$ cat config.mk
export PLATFORM = asap7
export DESIGN_NAME = instruction_fetch
export DESIGN_NICKNAME = d
export VERILOG_FILES = /design/src/rtl/instruction_fetch.sv
export SDC_FILE = /design/constraint.sdc
export NUM_CORES = 1
export LEC_CHECK = 0
export BUFFER_PORTS_ARGS = -buffer_cell BUFx2_ASAP7_75t_R
export CAP_MARGIN = 20
export CORE_MARGIN = 1
export CORE_UTILIZATION = 43
export CORNER = BC
export CTS_CLUSTER_SIZE = 16
export DETAILED_ROUTE_END_ITERATION = 12
export HOLD_SLACK_MARGIN = 12.0
export PLACE_DENSITY_LB_ADDON = 0.2
export SYNTH_ARGS = -nofsm -noshare
export SYNTH_HDL_FRONTEND = slang
export SYNTH_SLANG_ARGS = --single-unit
export TNS_END_PERCENT = 30
$ cat constraint.sdc
# times in ps, capacitances in fF
create_clock -name clk -period 650 [get_ports clk]
set_input_delay 65 -clock clk [delete_from_list [all_inputs] [get_ports clk]]
set_output_delay 65 -clock clk [all_outputs]
set_load 1 [all_outputs]
$ cat src/rtl/instruction_fetch.sv
// Single-outstanding-request instruction fetch stage feeding the IF/ID register.
// A one-entry hold buffer absorbs a word that returns while decode is stalled.
module instruction_fetch #(
  parameter logic [31:0] RESET_PC = 32'h0000_0000
) (
  input  logic        clk,
  input  logic        rst_n,
  input  logic        stall,
  input  logic        branch_taken,
  input  logic [31:0] branch_target,
  output logic        imem_req,
  output logic [31:0] imem_addr,
  input  logic        imem_ready,
  input  logic [31:0] imem_rdata,
  output logic [31:0] ifid_instr,
  output logic [31:0] ifid_pc4,
  output logic        ifid_valid
);

  localparam logic [31:0] PC0 = RESET_PC & ~32'h3;

  typedef enum logic [1:0] {IDLE, REQ, HOLD} state_e;

  state_e      state_q, state_d;
  logic [31:0] pc_q, pc_d;
  logic [31:0] instr_q, instr_d;
  logic [31:0] pc4_q, pc4_d;
  logic        valid_q, valid_d;
  logic        redir_q, redir_d;
  logic [31:0] rtgt_q, rtgt_d;
  logic [31:0] hbuf_instr_q, hbuf_instr_d;
  logic [31:0] hbuf_pc4_q, hbuf_pc4_d;
  logic        started_q;

  logic [31:0] tgt;
  logic [31:0] pc_plus4;

  assign tgt      = branch_target & ~32'h3;
  assign pc_plus4 = pc_q + 32'd4;

  always_comb begin
    state_d      = state_q;
    pc_d         = pc_q;
    instr_d      = instr_q;
    pc4_d        = pc4_q;
    valid_d      = valid_q;
    redir_d      = redir_q;
    rtgt_d       = rtgt_q;
    hbuf_instr_d = hbuf_instr_q;
    hbuf_pc4_d   = hbuf_pc4_q;
    imem_req     = 1'b0;
    unique case (state_q)
      IDLE: begin
        if (branch_taken) pc_d = tgt;
        // Stay one extra edge after reset release before the first request.
        if (started_q) state_d = REQ;
      end
      REQ: begin
        imem_req = 1'b1;
        if (branch_taken) begin
          valid_d = 1'b0;
          if (imem_ready) begin
            pc_d    = tgt;
            redir_d = 1'b0;
          end else begin
            redir_d = 1'b1;
            rtgt_d  = tgt;
          end
        end else if (imem_ready) begin
          if (redir_q) begin
            valid_d = 1'b0;
            pc_d    = rtgt_q;
            redir_d = 1'b0;
          end else if (!stall) begin
            instr_d = imem_rdata;
            pc4_d   = pc_plus4;
            valid_d = 1'b1;
            pc_d    = pc_plus4;
          end else begin
            hbuf_instr_d = imem_rdata;
            hbuf_pc4_d   = pc_plus4;
            state_d      = HOLD;
          end
        end else if (!stall) begin
          valid_d = 1'b0;
        end
      end
      HOLD: begin
        if (branch_taken) begin
          valid_d      = 1'b0;
          pc_d         = tgt;
          hbuf_instr_d = 32'h0;
          hbuf_pc4_d   = 32'h0;
          state_d      = REQ;
        end else if (!stall) begin
          instr_d = hbuf_instr_q;
          pc4_d   = hbuf_pc4_q;
          valid_d = 1'b1;
          pc_d    = hbuf_pc4_q;
          state_d = REQ;
        end
      end
      default: state_d = IDLE;
    endcase
  end

  always_ff @(posedge clk or negedge rst_n) begin
    if (!rst_n) begin
      state_q      <= IDLE;
      pc_q         <= PC0;
      instr_q      <= 32'h0;
      pc4_q        <= 32'h0;
      valid_q      <= 1'b0;
      redir_q      <= 1'b0;
      rtgt_q       <= 32'h0;
      hbuf_instr_q <= 32'h0;
      hbuf_pc4_q   <= 32'h0;
      started_q    <= 1'b0;
    end else begin
      state_q      <= state_d;
      pc_q         <= pc_d;
      instr_q      <= instr_d;
      pc4_q        <= pc4_d;
      valid_q      <= valid_d;
      redir_q      <= redir_d;
      rtgt_q       <= rtgt_d;
      hbuf_instr_q <= hbuf_instr_d;
      hbuf_pc4_q   <= hbuf_pc4_d;
      started_q    <= 1'b1;
    end
  end

  assign imem_addr  = pc_q;
  assign ifid_instr = instr_q;
  assign ifid_pc4   = pc4_q;
  assign ifid_valid = valid_q;

endmodule

### Yosys cells after proc, flatten, opt, wreduce, memory -nomap -nowiden

Index checks and enable logic that the tools add are counted.

| word-level totals | value |
|---|---|
| output and inout bits | 98 |
| word-level logic and storage cells | 89 |
| input bits | 69 |
| register bits | 195 |

| cells by class | value |
|---|---|
| mux-type cells | 51 |
| reduce and logical (&&, ||, !) cells | 11 |
| eq/ne operators | 15 |
| add/sub/neg operators | 1 |
| bitwise gates (word level) | 1 |

Operator list:

| kind | number |
|---|---|
| 32-bit 2-to-1 mux | 27 |
| 32-bit case mux with 2 select lines | 4 |
| 32-bit case mux with 3 select lines | 1 |
| 32-bit by 3-bit adder with 32-bit output, second input constant | 1 |
| 2-bit inequality test, second input constant | 10 |
| 2-bit 2-to-1 mux | 7 |
| 6-bit AND reduction | 2 |
| 1-bit 2-to-1 mux | 10 |
| 4-bit inequality test, second input constant | 2 |
| 7-bit AND reduction | 1 |
| 2-bit case mux with 3 select lines | 1 |
| 5-bit AND reduction | 1 |
| 2-bit AND reduction | 2 |
| 2-bit nonzero test | 2 |
| 3-bit inequality test, second input constant | 1 |
| 3-bit AND reduction | 1 |
| 3-bit nonzero test | 1 |
| 2-bit by 1-bit == test with 1-bit output, second input constant | 1 |
| 2-bit == test, second input constant | 1 |
| 2-bit logical NOT | 1 |
| 1-bit case mux with 2 select lines | 1 |
| 1-bit NOT | 1 |

### Depth between registers and ports, before layout

Gate-level depths: netlist of the first run.

| depth | value |
|---|---|
| depth in word-level cells | 6 |
| gate-level depth with buffers | 9 |
| mapped depth without buffers | 7 |

### Least setup slack after synthesis of the first run

OpenSTA, ideal clock, no wires.

| timing path | value |
|---|---|
| path type | register -> register |
| start | register pc_q[9] (netlist: imem_addr[9]) |
| end | register pc4_q[19] (netlist: ifid_pc4[19]) |
| cell stages (with the launch flop) | 8 |
| required time | 634.8 ps |
| period minus slack after synthesis | 247.5 ps |
| setup time | 15.2 ps |
| slack | 402.5 ps |
| path buffers | 1 |
| arrival | 232.3 ps |
| cell sequence | DFFASRHQNx1 > OR4x1 > OR4x1 > BUFx3 > OR4x2 > XNOR2x1 > OA211x2 > AOI21x1 |

| between the ends | value |
|---|---|
| word-level cells in the longest chain between the ends | 6 |

Ends and longest elaborated chain:

| item | line | text |
|---|---|---|
| from (decl) | 25 | `logic [31:0] pc_q, pc_d;` |
| from (signal assigned) | 121 | `pc_q <= pc_d;` |
| 32-bit by 3-bit adder with 32-bit output | 39 | `assign pc_plus4 = pc_q + 32'd4;` |
| 32-bit 2-to-1 mux | 74 | `end else if (!stall) begin` |
| 32-bit 2-to-1 mux | 70 | `if (redir_q) begin` |
| 32-bit 2-to-1 mux | 69 | `end else if (imem_ready) begin` |
| 32-bit 2-to-1 mux | 60 | `if (branch_taken) begin` |
| 32-bit case mux with 2 select lines | 52 | `unique case (state_q)` |
| to (signal assigned) | 123 | `pc4_q <= pc4_d;` |
| to (decl) | 27 | `logic [31:0] pc4_q, pc4_d;` |

No other way between the ends. The select of a mux whose other input is x is not followed.
A chain may end at the register's enable or synchronous reset.

### Final worst setup path of the first run

| timing path | value |
|---|---|
| start | register state_q[0] |
| end | register hbuf_instr_q[23] |

| between the ends | value |
|---|---|
| word-level cells in the longest chain between the ends | 3 |
| elaborated cells on any way between the ends | 10 |
| classes of those cells | eq/ne: 7; mux: 1; reduce/logical: 2 |

Ends and longest elaborated chain:

| item | line | text |
|---|---|---|
| from (decl) | 24 | `state_e state_q, state_d;` |
| from (signal assigned) | 120 | `state_q <= state_d;` |
| 2-bit == test or 2-bit by 1-bit == test with 1-bit output (tied branches) | 52 |  |
| 2-bit inequality test (no source line) or 2-bit nonzero test (tied branches) | - |  |
| 6-bit AND reduction (no source line) | - |  |
| to (signal assigned) | 127 | `hbuf_instr_q <= hbuf_instr_d;` |
| to (decl) | 31 | `logic [31:0] hbuf_instr_q, hbuf_instr_d;` |

Parallel ways exist; a longest one is shown, timed or not.

==> results of run 1 <==
layout make-up:
type	instances	area, µm²	area share [%]
clock buffer	26	4.39	2.40
inverter	180	7.89	4.32
multi-input combinational	646	69.5	38.0
sequential	195	73.9	40.4
tap	140	4.08	2.23
tie	196	8.57	4.69
timing repair buffer	195	14.4	7.90
cell families (layout without fill, tap and decap cells):
family / Yosys count / in the layout / share of synthesized area, %
other cells: 1 / 196 / 0.0276
xor+xnor: 13 / 13 / 1.33
flops: 195 / 195 / 46.7
buf+inv: 273 / 401 / 9.41
simple gates: 244 / 244 / 14.1
compound gates: 389 / 389 / 28.4
worst max path at each step:
| stage | start | endpoint | cells past startpoint |
|---|---|---|---|
| final | state_q[0] | hbuf_instr_q[23] | 7 |
| after floorplan | imem_addr[9] | ifid_pc4[19] | 7 |
| after detailed placement | branch_taken | hbuf_instr_q[23] | 8 |
| after CTS | state_q[0] | hbuf_instr_q[23] | 7 |
| after global routing | state_q[0] | hbuf_instr_q[23] | 7 |
| after global placement | branch_taken | hbuf_instr_q[31] | 8 |
critical path: stages (launching register included):
cell         delay, ps
DFFASRHQNx1         72
INVx2               46
NAND2x1             13
BUFx3               39
OR2x2               28
OA21x2              45
NAND2x1            114
AO32x1              41
report_power, final:
group | total [mW] | switching (mW) | internal (mW)
logic | 1.04 | 0.530 | 0.512
clock network | 0.334 | 0.153 | 0.181
registers | 0.980 | 0.218 | 0.762
total | 2.36 | 0.900 | 1.46
placed cells by master, fill, tap and decap left out, drive strengths merged:
| master | synthesis | final |
|---|---|---|
| OAI21 | 24 | 24 |
| OR2 | 23 | 23 |
| OA31 | 1 | 1 |
| AO221 | 17 | 17 |
| BUF | 93 | 221 |
| NOR2 | 45 | 45 |
| NOR3 | 4 | 4 |
| OA211 | 94 | 94 |
| AND2 | 18 | 18 |
| OA21 | 28 | 28 |
| AND3 | 26 | 26 |
| AOI211 | 7 | 7 |
| DFFASRHQN | 195 | 195 |
| XNOR2 | 13 | 13 |
| INV | 180 | 180 |
| NAND2 | 53 | 53 |
| TIEHI | 1 | 196 |
| AO32 | 43 | 43 |
| AOI21 | 59 | 59 |
| AO21 | 75 | 75 |
| OAI22 | 25 | 25 |
| OR5 | 7 | 7 |
| OR3 | 44 | 44 |
| AOI221 | 1 | 1 |
| AND4 | 2 | 2 |
| AOI22 | 13 | 13 |
| AO22 | 1 | 1 |
| NAND3 | 1 | 1 |
| OA22 | 1 | 1 |
| OR4 | 21 | 21 |
sequential cells by signal (all words and copies together) (netlist names):
| signal | count |
|---|---|
| hbuf_pc4_q | 32 |
| started_q | 1 |
| state_q | 2 |
| imem_addr | 32 |
| hbuf_instr_q | 32 |
| ifid_instr | 32 |
| ifid_pc4 | 32 |
| rtgt_q | 30 |
| ifid_valid | 1 |
| redir_q | 1 |
timing repair:
action	in CTS	in global routing
hold buffers	4	17
hold endpoints to repair	4	17
resized for setup	0	0
per-layer routing:
metal / vias to the layer above / global-route usage [%]
M1: 4305 / -
M2: 6761 / 26.1
M3: 794 / 18.3
M4: 116 / 3.07
M5: 2 / 2.81
M6: 0 / 0
M7: - / 0
through the flow:
step / instance area, µm² / cells / setup slack [ps]
global placement: 177 / 1531 / 195
floorplan: 167 / 1310 / 402
global route: 183 / 1578 / 195
CTS: 182 / 1561 / 217
finish: 183 / 1578 / 209
detailed placement: 177 / 1531 / 197
==> summary.md, run 1 <==
| Metric | Value |
|---|---|
| Status | `finished, final reports clean` |
| End of the worst hold path | `hbuf_instr_q[3]` |
| Filler cells | `just under 2000` |
| Synth Register Bits | `a little under 200` |
| Worst-Margin Slew | `around 290 ps` |
| Post-Route Utilization | `about half` |
| Post-synthesis cell type count | `36` |
| Post-Route WL | `3.85 mm` |
| RSZ-0062 raised after global routing | `false` |
| Synth top area cells | `DFFASRHQNx1 47%, OA211x2 6.9%, INVx1 4.9%, AOI21x1 4.3%, AO21x1 4.1%` |
| VDD IR max | `about 3.4 mV` |
| Achievable frequency | `2.27 GHz` |
| M4 WL | `about 400 µm` |
| Final net count | `1500` |
| Final hold slack | `approximately 15 ps` |
| Root buf cell | `BUFx4` |
| Global-route wire length before repair | `slightly below 6 mm` |
| Syn-to-layout area delta | `15.5%` |
| Core Rows | `70` |
| Slew Viols, Final | `0` |
| Leakage power | `roughly 84 nW` |
| CTS tree | `done` |
| Die height | `approximately 21 µm` |
| Setup TNS | `0 ps` |
| Cell count after synthesis | `about 1100` |
| Final min period | `441 ps` |
| Via density | `roughly 7.6` |
| Proportion of layout cells with a drive suffix above 1 | `approximately 28%` |
| I/O pin total | `167` |
| Slew margin rel. | `about a tenth` |
| M3 WL | `~1.7 mm` |
| Hold WC Path Type | `in -> reg` |
| Initial Util | `roughly 44%` |
| FF-to-FF setup slack | `about 210 ps` |
| Via count | `around 12000` |
| Max Cap Viol | `0` |
| CTS H-Tree Depth | `4` |
| Post-synth top flop | `DFFASRHQNx1` |
| R2R cell count | `7` |
| Largest net degree at the start of global routing | `105` |
| TritonRoute pass-1 iters | `4` |
| CP Capture Type | `register` |
| Crit Reg-Reg Startpoint | `state_q[0]` |
| Routed length on M2 | `1.58 mm` |
| Worst-path clk slew | `roughly 14 ps` |
| Number of remaining DRC errors | `0` |
| Core box area | `around 360 µm²` |
| Critical register-to-register path endpoint | `hbuf_instr_q[23]` |
| Yosys warnings | `1` |
| Routability cong. | `roughly 0.61` |
| Hold path depth | `2` |
| Post-Syn Area | `approximately 160 µm²` |
| Setup violations, final | `0` |
| Die Width | `roughly 21 µm` |
| Global route overflow | `0` |
| Commonest cells post-synth | `195 x DFFASRHQNx1, 179 x INVx1, 94 x OA211x2` |
| Worst hold start | `imem_rdata[3]` |
| Worst EP required | `699 ps` |
| # Post-CTS Setup Buffers | `0` |
| Fin. Hold Viols | `0` |
| Antenna Diode Count | `0` |
| Ys async rst share | `100%` |
| Antenna-violating nets left | `0` |
| Pwr/cell area | `12900 nW/µm²` |
| Max clock buf depth | `2` |
| CTS Buf Count | `17` |
| Die area | `449 µm²` |
| Iter 0 DRT Violations | `between 200 and 300` |
| Clk Latency, worst-skew pair | `around 65 ps` |
| GRT Total Usage | `between 10 and 15%` |
| Yosys top cell area share | `a little under half` |
| Count leader, synth | `DFFASRHQNx1` |
| Critical path type | `reg -> reg` |
| Final period util | `around two thirds` |
| Seq/Total Area, Yosys | `a little under half` |
| Worst Setup Start Kind | `register` |
| Power Total | `between 2 and 2.5 mW` |
| Worst Skew | `approximately 4.6 ps` |
| Buffers on Ports | `164` |
| DP HPWL | `about 2.6 mm` |
| Area leader, netlist | `DFFASRHQNx1` |
| Critical Path Fanout Max | `42` |
| Highest metal used | `M6` |
| Vias in the first global route | `slightly above 10000` |
| Avg Cell Area, Syn | `about 0.14 µm²` |
| TritonCTS Sinks | `about 200` |
| Routed len/inst | `roughly 2.4 µm` |
| Crit path arrival time | `between 400 and 500 ps` |
No activity file was read; power rests on OpenSTA's default activity.
==> run 2, diff against run 1 <==
- clock period: 650 -> 400 ps (I/O delays scaled with it)
==> run 2 against run 1 <==
- setup slack got worse by 140 ps
- cell count increased by 11%
- worst hold slack got worse by 1.4 ps
- sequential share of layout area decreased by 2.8 points
- die area unchanged
- critical path type unchanged
- critical endpoint is now hbuf_pc4_q[12]
- largest power group unchanged
- highest routed layer is now M5
==> summary.md, run 2 (synthesis gave the netlist of run 1 again) <==
| Metric | Value |
|---|---|
| Status | `finished, final reports clean` |
| # Post-CTS Setup Buffers | `0 (unchanged)` |
| I/O pin total | `167 (unchanged)` |
| Iter 0 DRT Violations | `342 (+29%)` |
| Worst Setup Start Kind | `register` |
| Logic pwr share | `45.0% (+0.8 points)` |
| M3 WL | `1.78 mm (+2.2%)` |
| Via count | `12531 (+4.6%)` |
| Setup crit end | `hbuf_pc4_q[12]` |
| Post-CTS sizing | `0 (unchanged)` |
| Global route overflow | `0 (unchanged)` |
| Max Cap Viol | `0 (unchanged)` |
| Core box area | `361 µm² (unchanged)` |
| Final period util | `83.9% (+16 points)` |
| Via density | `7.16 (-5.7%)` |
| Placed instance area | `178 µm² (+0.59%)` |
| M4 WL | `422 µm (+6.6%)` |
| Delay-heaviest family, CP | `simple AND/OR/NAND/NOR gates` |
| TritonCTS Sinks | `195 (unchanged)` |
| Root buf cell | `BUFx4` |
| Largest net degree at the start of global routing | `122 (+16%)` |
| Int Pwr | `2.47 mW (+70%)` |
| Placement Setup Slack | `65.8 ps (-131 ps)` |
| GRT Total Usage | `10.3% (+0.16 points)` |
| Worst path slowest cell | `DFFASRHQNx1` |
| Worst Skew | `6.13 ps (+1.57 ps)` |
| R2R cell count | `6 (-1)` |
| Final net count | `1667 (+11%)` |
| Layout Cell Area excl Fill | `196 µm² (+7.4%)` |
| Most frequent cells in the layout | `344 x BUFx2, 196 x TIEHIx1, 195 x DFFASRHQNx1, 179 x INVx1, 94 x OA211x2` |
| Routed length on M2 | `1.54 mm (-2.4%)` |
| Final Non-Filler Cells | `1751 (+11%)` |
| Clk Latency, worst-skew pair | `67 ps (about the same)` |
| Stages on the worst setup path | `6 (-1)` |
| Final min period | `336 ps (-105 ps)` |
| Final worst slack | `64.4 ps (-145 ps)` |
| Critical register-to-register path endpoint | `hbuf_pc4_q[12]` |
| Proportion of layout cells with a drive suffix above 1 | `35.8% (+7.7 points)` |
| Critical-path cell list | `INVx1, AND2x2, OA21x2, BUFx3, AND2x2, OAI22x1` |
| DP HPWL | `2.67 mm (+0.71%)` |
| Global-route wire length before repair | `5.99 mm (+3.1%)` |
| Vias in the first global route | `11128 (+9.2%)` |
| Crit path arrival time | `383 ps (-106 ps)` |
| Slew Viols, Final | `0 (unchanged)` |
| Antenna-violating nets left | `0 (unchanged)` |
| Post-Route WL | `3.84 mm (-0.16%)` |
| Worst-path clk slew | `15 ps (+2 ps)` |
| Clock share of power | `15.2% (+1.0 points)` |
| Critical path type | `reg -> reg` |
| Die area | `449 µm² (unchanged)` |
| Most frequent CP cell | `AND2x2` |
| Setup violations, final | `0 (unchanged)` |
| Filler cells | `2055 (+5.7%)` |
| Critical Path Fanout Max | `38 (-9.5%)` |
| VDD IR max | `7.30 mV (+110%)` |
| Buf/Inv on CP | `2 (unchanged)` |
| Leading cell type in the layout, fill and taps excluded | `BUFx2` |
| Fin. Hold Viols | `0 (unchanged)` |
| Antenna Diode Count | `0 (unchanged)` |
| Die Width | `21.2 µm (unchanged)` |
| Slew margin rel. | `30.4% (+21 points)` |
| RSZ-0062 raised after global routing | `false` |
| Number of remaining DRC errors | `0 (unchanged)` |
| Initial Util | `43.8% (unchanged)` |
| Dpl cells | `1539 (+0.52%)` |
| Hold path depth | `4 (+2)` |
| Routability cong. | `0.587 (-3.5%)` |
| CTS H-Tree Depth | `4 (unchanged)` |
| Core Rows | `70 (unchanged)` |
| Routed len/inst | `2.20 µm (-10%)` |
| Worst-Margin Slew | `223 ps (-65.7 ps)` |
| Max clock buf depth | `2 (unchanged)` |
| CP Capture Type | `register` |
| Setup TNS | `0 ps (unchanged)` |
| CTS Buf Count | `17 (unchanged)` |
| TritonRoute pass-1 iters | `4 (unchanged)` |
| Achievable frequency | `2.98 GHz (+31%)` |
| Seq pwr share | `39.8% (-1.8 points)` |
| CP max stage delay | `70 ps (-44 ps)` |
| Die height | `21.2 µm (unchanged)` |
| Crit Reg-Reg Startpoint | `state_q[1]` |
| CTS tree | `done` |
| Post-Route Utilization | `54.3% (+3.7 points)` |
| Hold WC Path Type | `in -> reg` |
| FF-to-FF setup slack | `64 ps (-145 ps)` |
| Leakage power | `93.2 nW (+11%)` |
| Syn-to-layout area delta | `24.0%` |
| Pwr/cell area | `20300 nW/µm² (+58%)` |
| Worst Setup SP | `state_q[1]` |
| Buffers on Ports | `164 (unchanged)` |
| Switching power | `1.52 mW (+69%)` |
| Switching Fraction | `38.1% (-0.14 points)` |
| Worst EP required | `447 ps (-251 ps)` |
==> run 2: worst min-delay path by stage <==
stage	start	to	slack (ps)
2_1_floorplan	rst_n	hbuf_instr_q[0]	23
3_3_place_gp	imem_addr[1]	imem_addr[1]	38
3_5_place_dp	imem_addr[0]	imem_addr[0]	38
4_1_cts	rst_n	rtgt_q[19]	12
5_1_grt	branch_target[4]	imem_addr[4]	12
6_report	branch_target[26]	rtgt_q[26]	13
==> run 2: layer usage <==
metal / track usage, % / part of all wire, % / up-vias
M1: - / - / 4646
M2: 26.2 / 40 / 6947
M3: 19.5 / 46 / 837
M4: 2.85 / 11 / 101
M5: 2.18 / 2.5 / 0
M6: 0 / 0 / 0
M7: 0 / 0 / -
==> run 2: stage by stage <==
step	power, mW	hold WS (ps)
after floorplan	2.89	23.1
final	3.99	13.4
after global placement	3.27	38.2
after global routing	4.13	12.1
after detailed placement	3.29	38.2
after CTS	3.99	12.1
==> run 2: power groups by stage <==
stage | logic (mW) | clock network [mW] | registers (mW)
detailed placement | 1.69 | 0 | 1.60
global placement | 1.68 | 0 | 1.60
finish | 1.80 | 0.605 | 1.59
floorplan | 1.37 | 0 | 1.52
global route | 1.89 | 0.633 | 1.61
CTS | 1.79 | 0.613 | 1.58
==> run 2: worst reg2reg max path, stage delays in order, from the launching register on <==
cell and delay [ps]:
DFFASRHQNx1 70, INVx1 38, AND2x2 49, OA21x2 32
BUFx3 33, AND2x2 68, OAI22x1 29
==> run 2: area by class of cell <==
class	count	area (µm²)	share of cell area (%)
inverter	180	7.89	4.02
multi-input combinational	646	69.5	35.4
clock buffer	23	4.43	2.26
tap	140	4.08	2.08
sequential	195	73.9	37.7
clock inverter	9	0.816	0.416
tie	196	8.57	4.37
timing repair buffer	362	27.1	13.8
==> run 2: repair_timing <==
item	4_1_cts	5_1_grt
hold buffers	163	17
endpoints found under the setup margin	0	0
endpoints found under the hold margin	167	24
==> run 3, diff against run 2 <==
- clock period: 400 -> 280 ps (I/O delays scaled with it)
==> run 3 against run 2 <==
- non-clock buffer count rose by 98
- final area rose by 4.0%
- clock skew fell by 1.3 ps
- sequential cell count did not move
- die area did not move
- maximum frequency rose by 25%
- critical path depth rose by 1
- critical endpoint is now hbuf_pc4_q[6]
- largest cell class unchanged
==> summary.md, run 3 (synthesis gave the netlist of run 1 again) <==
| Metric | Value |
|---|---|
| Status | `finished, final reports clean` |
| Via density | `7.10 (-0.83%)` |
| Routed len/inst | `2.19 µm (-0.23%)` |
| Syn-to-layout area delta | `29.0%` |
| Clk Latency, worst-skew pair | `65 ps (-2 ps)` |
| Leading cell type in the layout, fill and taps excluded | `BUFx2` |
| Setup violations, final | `0 (unchanged)` |
| CP Capture Type | `register` |
| Die area | `449 µm² (unchanged)` |
| Largest net degree at the start of global routing | `99 (-19%)` |
| Worst EP required | `328 ps (-119 ps)` |
| Root buf cell | `BUFx4` |
| Max Cap Viol | `0 (unchanged)` |
| Worst Skew | `4.81 ps (-1.32 ps)` |
| Critical path type | `reg -> reg` |
| Global route overflow | `0 (unchanged)` |
| CTS Buf Count | `17 (unchanged)` |
| Max clock buf depth | `2 (unchanged)` |
| Setup TNS | `0 ps (unchanged)` |
| CTS H-Tree Depth | `4 (unchanged)` |
| Via count | `13123 (+4.7%)` |
| # Post-CTS Setup Buffers | `0 (unchanged)` |
| Flip-flop and latch area | `73.9 µm² (unchanged)` |
| TritonCTS Sinks | `195 (unchanged)` |
| Global-route wire length before repair | `6.19 mm (+3.4%)` |
| Post-Route WL | `4.05 mm (+5.4%)` |
| Initial Util | `43.8% (unchanged)` |
| Die height | `21.2 µm (unchanged)` |
| Filler cells | `2007 (-2.3%)` |
| Core Rows | `70 (unchanged)` |
| Iter 0 DRT Violations | `344 (+0.58%)` |
| Fin. Hold Viols | `0 (unchanged)` |
| Achievable frequency | `3.71 GHz (+25%)` |
| Buffers on Ports | `164 (unchanged)` |
| Critical Path Fanout Max | `38 (unchanged)` |
| Antenna-violating nets left | `0 (unchanged)` |
| Vias in the first global route | `11527 (+3.6%)` |
| TritonRoute pass-1 iters | `4 (unchanged)` |
| Leakage power | `99.2 nW (+6.5%)` |
| Worst Setup Start Kind | `register` |
| VDD IR max | `8.30 mV (+14%)` |
| Core box area | `361 µm² (unchanged)` |
| I/O pin total | `167 (unchanged)` |
| Final hold slack | `16.0 ps (+2.55 ps)` |
| Final worst slack | `10.7 ps (-53.7 ps)` |
| Routability cong. | `0.587 (about the same)` |
| RSZ-0062 raised after global routing | `false` |
| Worst-path clk slew | `15 ps (about the same)` |
| GRT Total Usage | `10.8% (+0.46 points)` |
| CTS tree | `done` |
| Most frequent cells in the layout | `408 x BUFx2, 196 x TIEHIx1, 195 x DFFASRHQNx1, 179 x INVx1, 94 x OA211x2` |
| Worst-Margin Slew | `182 ps (-41.2 ps)` |
| Placement Setup Slack | `20.8 ps (-45.0 ps)` |
| Layout Cell Area excl Fill | `204 µm² (+4.0%)` |
| Crit path arrival time | `318 ps (-65 ps)` |
| Placed instance area | `181 µm² (+1.8%)` |
| Post-Route Utilization | `56.5% (+2.2 points)` |
| Antenna Diode Count | `0 (unchanged)` |
| Proportion of layout cells with a drive suffix above 1 | `39.5% (+3.7 points)` |
| DP HPWL | `2.82 mm (+5.7%)` |
| Slew Viols, Final | `0 (unchanged)` |
| Final net count | `1765 (+5.9%)` |
| Final min period | `269 ps (-66.3 ps)` |
| Number of remaining DRC errors | `0 (unchanged)` |
| Slew margin rel. | `43.3% (+13 points)` |
| Pwr/cell area | `29000 nW/µm² (+43%)` |
| Hold WC Path Type | `in -> reg` |
| Die Width | `21.2 µm (unchanged)` |
| Final period util | `96.2% (+12 points)` |
| Multi-input logic area | `69.5 µm² (unchanged)` |
## run 3: routing by layer
metal  vias up  routed length, µm  global-route usage (%)
M1        4842                  -                       -
M2        7322               1610                    26.8
M3         845               1910                    20.9
M4         112                420                    2.70
M5           2                108                    2.49
M6           0                  0                       0
M7           -                  0                       0
## run 3: report_power, final
part           total, mW  switching (mW)  leakage [nW]  internal (mW)
sequential          2.20           0.435          22.6           1.77
combinational       2.86            1.39          71.8           1.47
clock              0.862           0.403          4.77          0.458
total               5.93            2.23          99.2           3.69
## run 3: metrics by stage
stage	std cells	total power, mW
6_report	1849	5.93
5_1_grt	1849	6.13
4_1_cts	1847	5.93
3_5_place_dp	1573	4.81
3_3_place_gp	1573	4.78
2_1_floorplan	1310	4.13
## run 3: repair_timing
action,4_1_cts,5_1_grt
hold buffers,242,2
hold endpoints to repair,186,2
resized for setup,0,0
## run 3: path summary, 6_finish.rpt
path | slack, ps | to | startpoint | cells past startpoint
worst max-delay path | 11 | hbuf_pc4_q[6] | state_q[1] | 7
worst min register to register | 38 | imem_addr[0] | imem_addr[0] | 1
max in group asynchronous | 181 | ifid_pc4[22] | rst_n | 5
worst max register to register | 11 | hbuf_pc4_q[6] | state_q[1] | 7
worst min-delay path | 16 | rtgt_q[17] | branch_target[17] | 5
min in group asynchronous | 23 | imem_addr[30] | rst_n | 5
## run 3: cell type report
cell class / count / area share, %
inverters: 180 / 3.86
well taps: 140 / 2.00
clock inverters: 10 / 0.407
repair buffers: 460 / 17.2
multi-input cells: 646 / 34.0
tie cells: 196 / 4.20
flip-flops and latches: 195 / 36.2
clock buffers: 22 / 2.14
## run 3: worst max-delay path: stages, from the launching register on
cell and delay (ps):
DFFASRHQNx1 58, INVx1 32, AND2x2 25, OA21x2 18, BUFx3 32, AND2x2 29, BUFx6f 21, OAI22x1 18
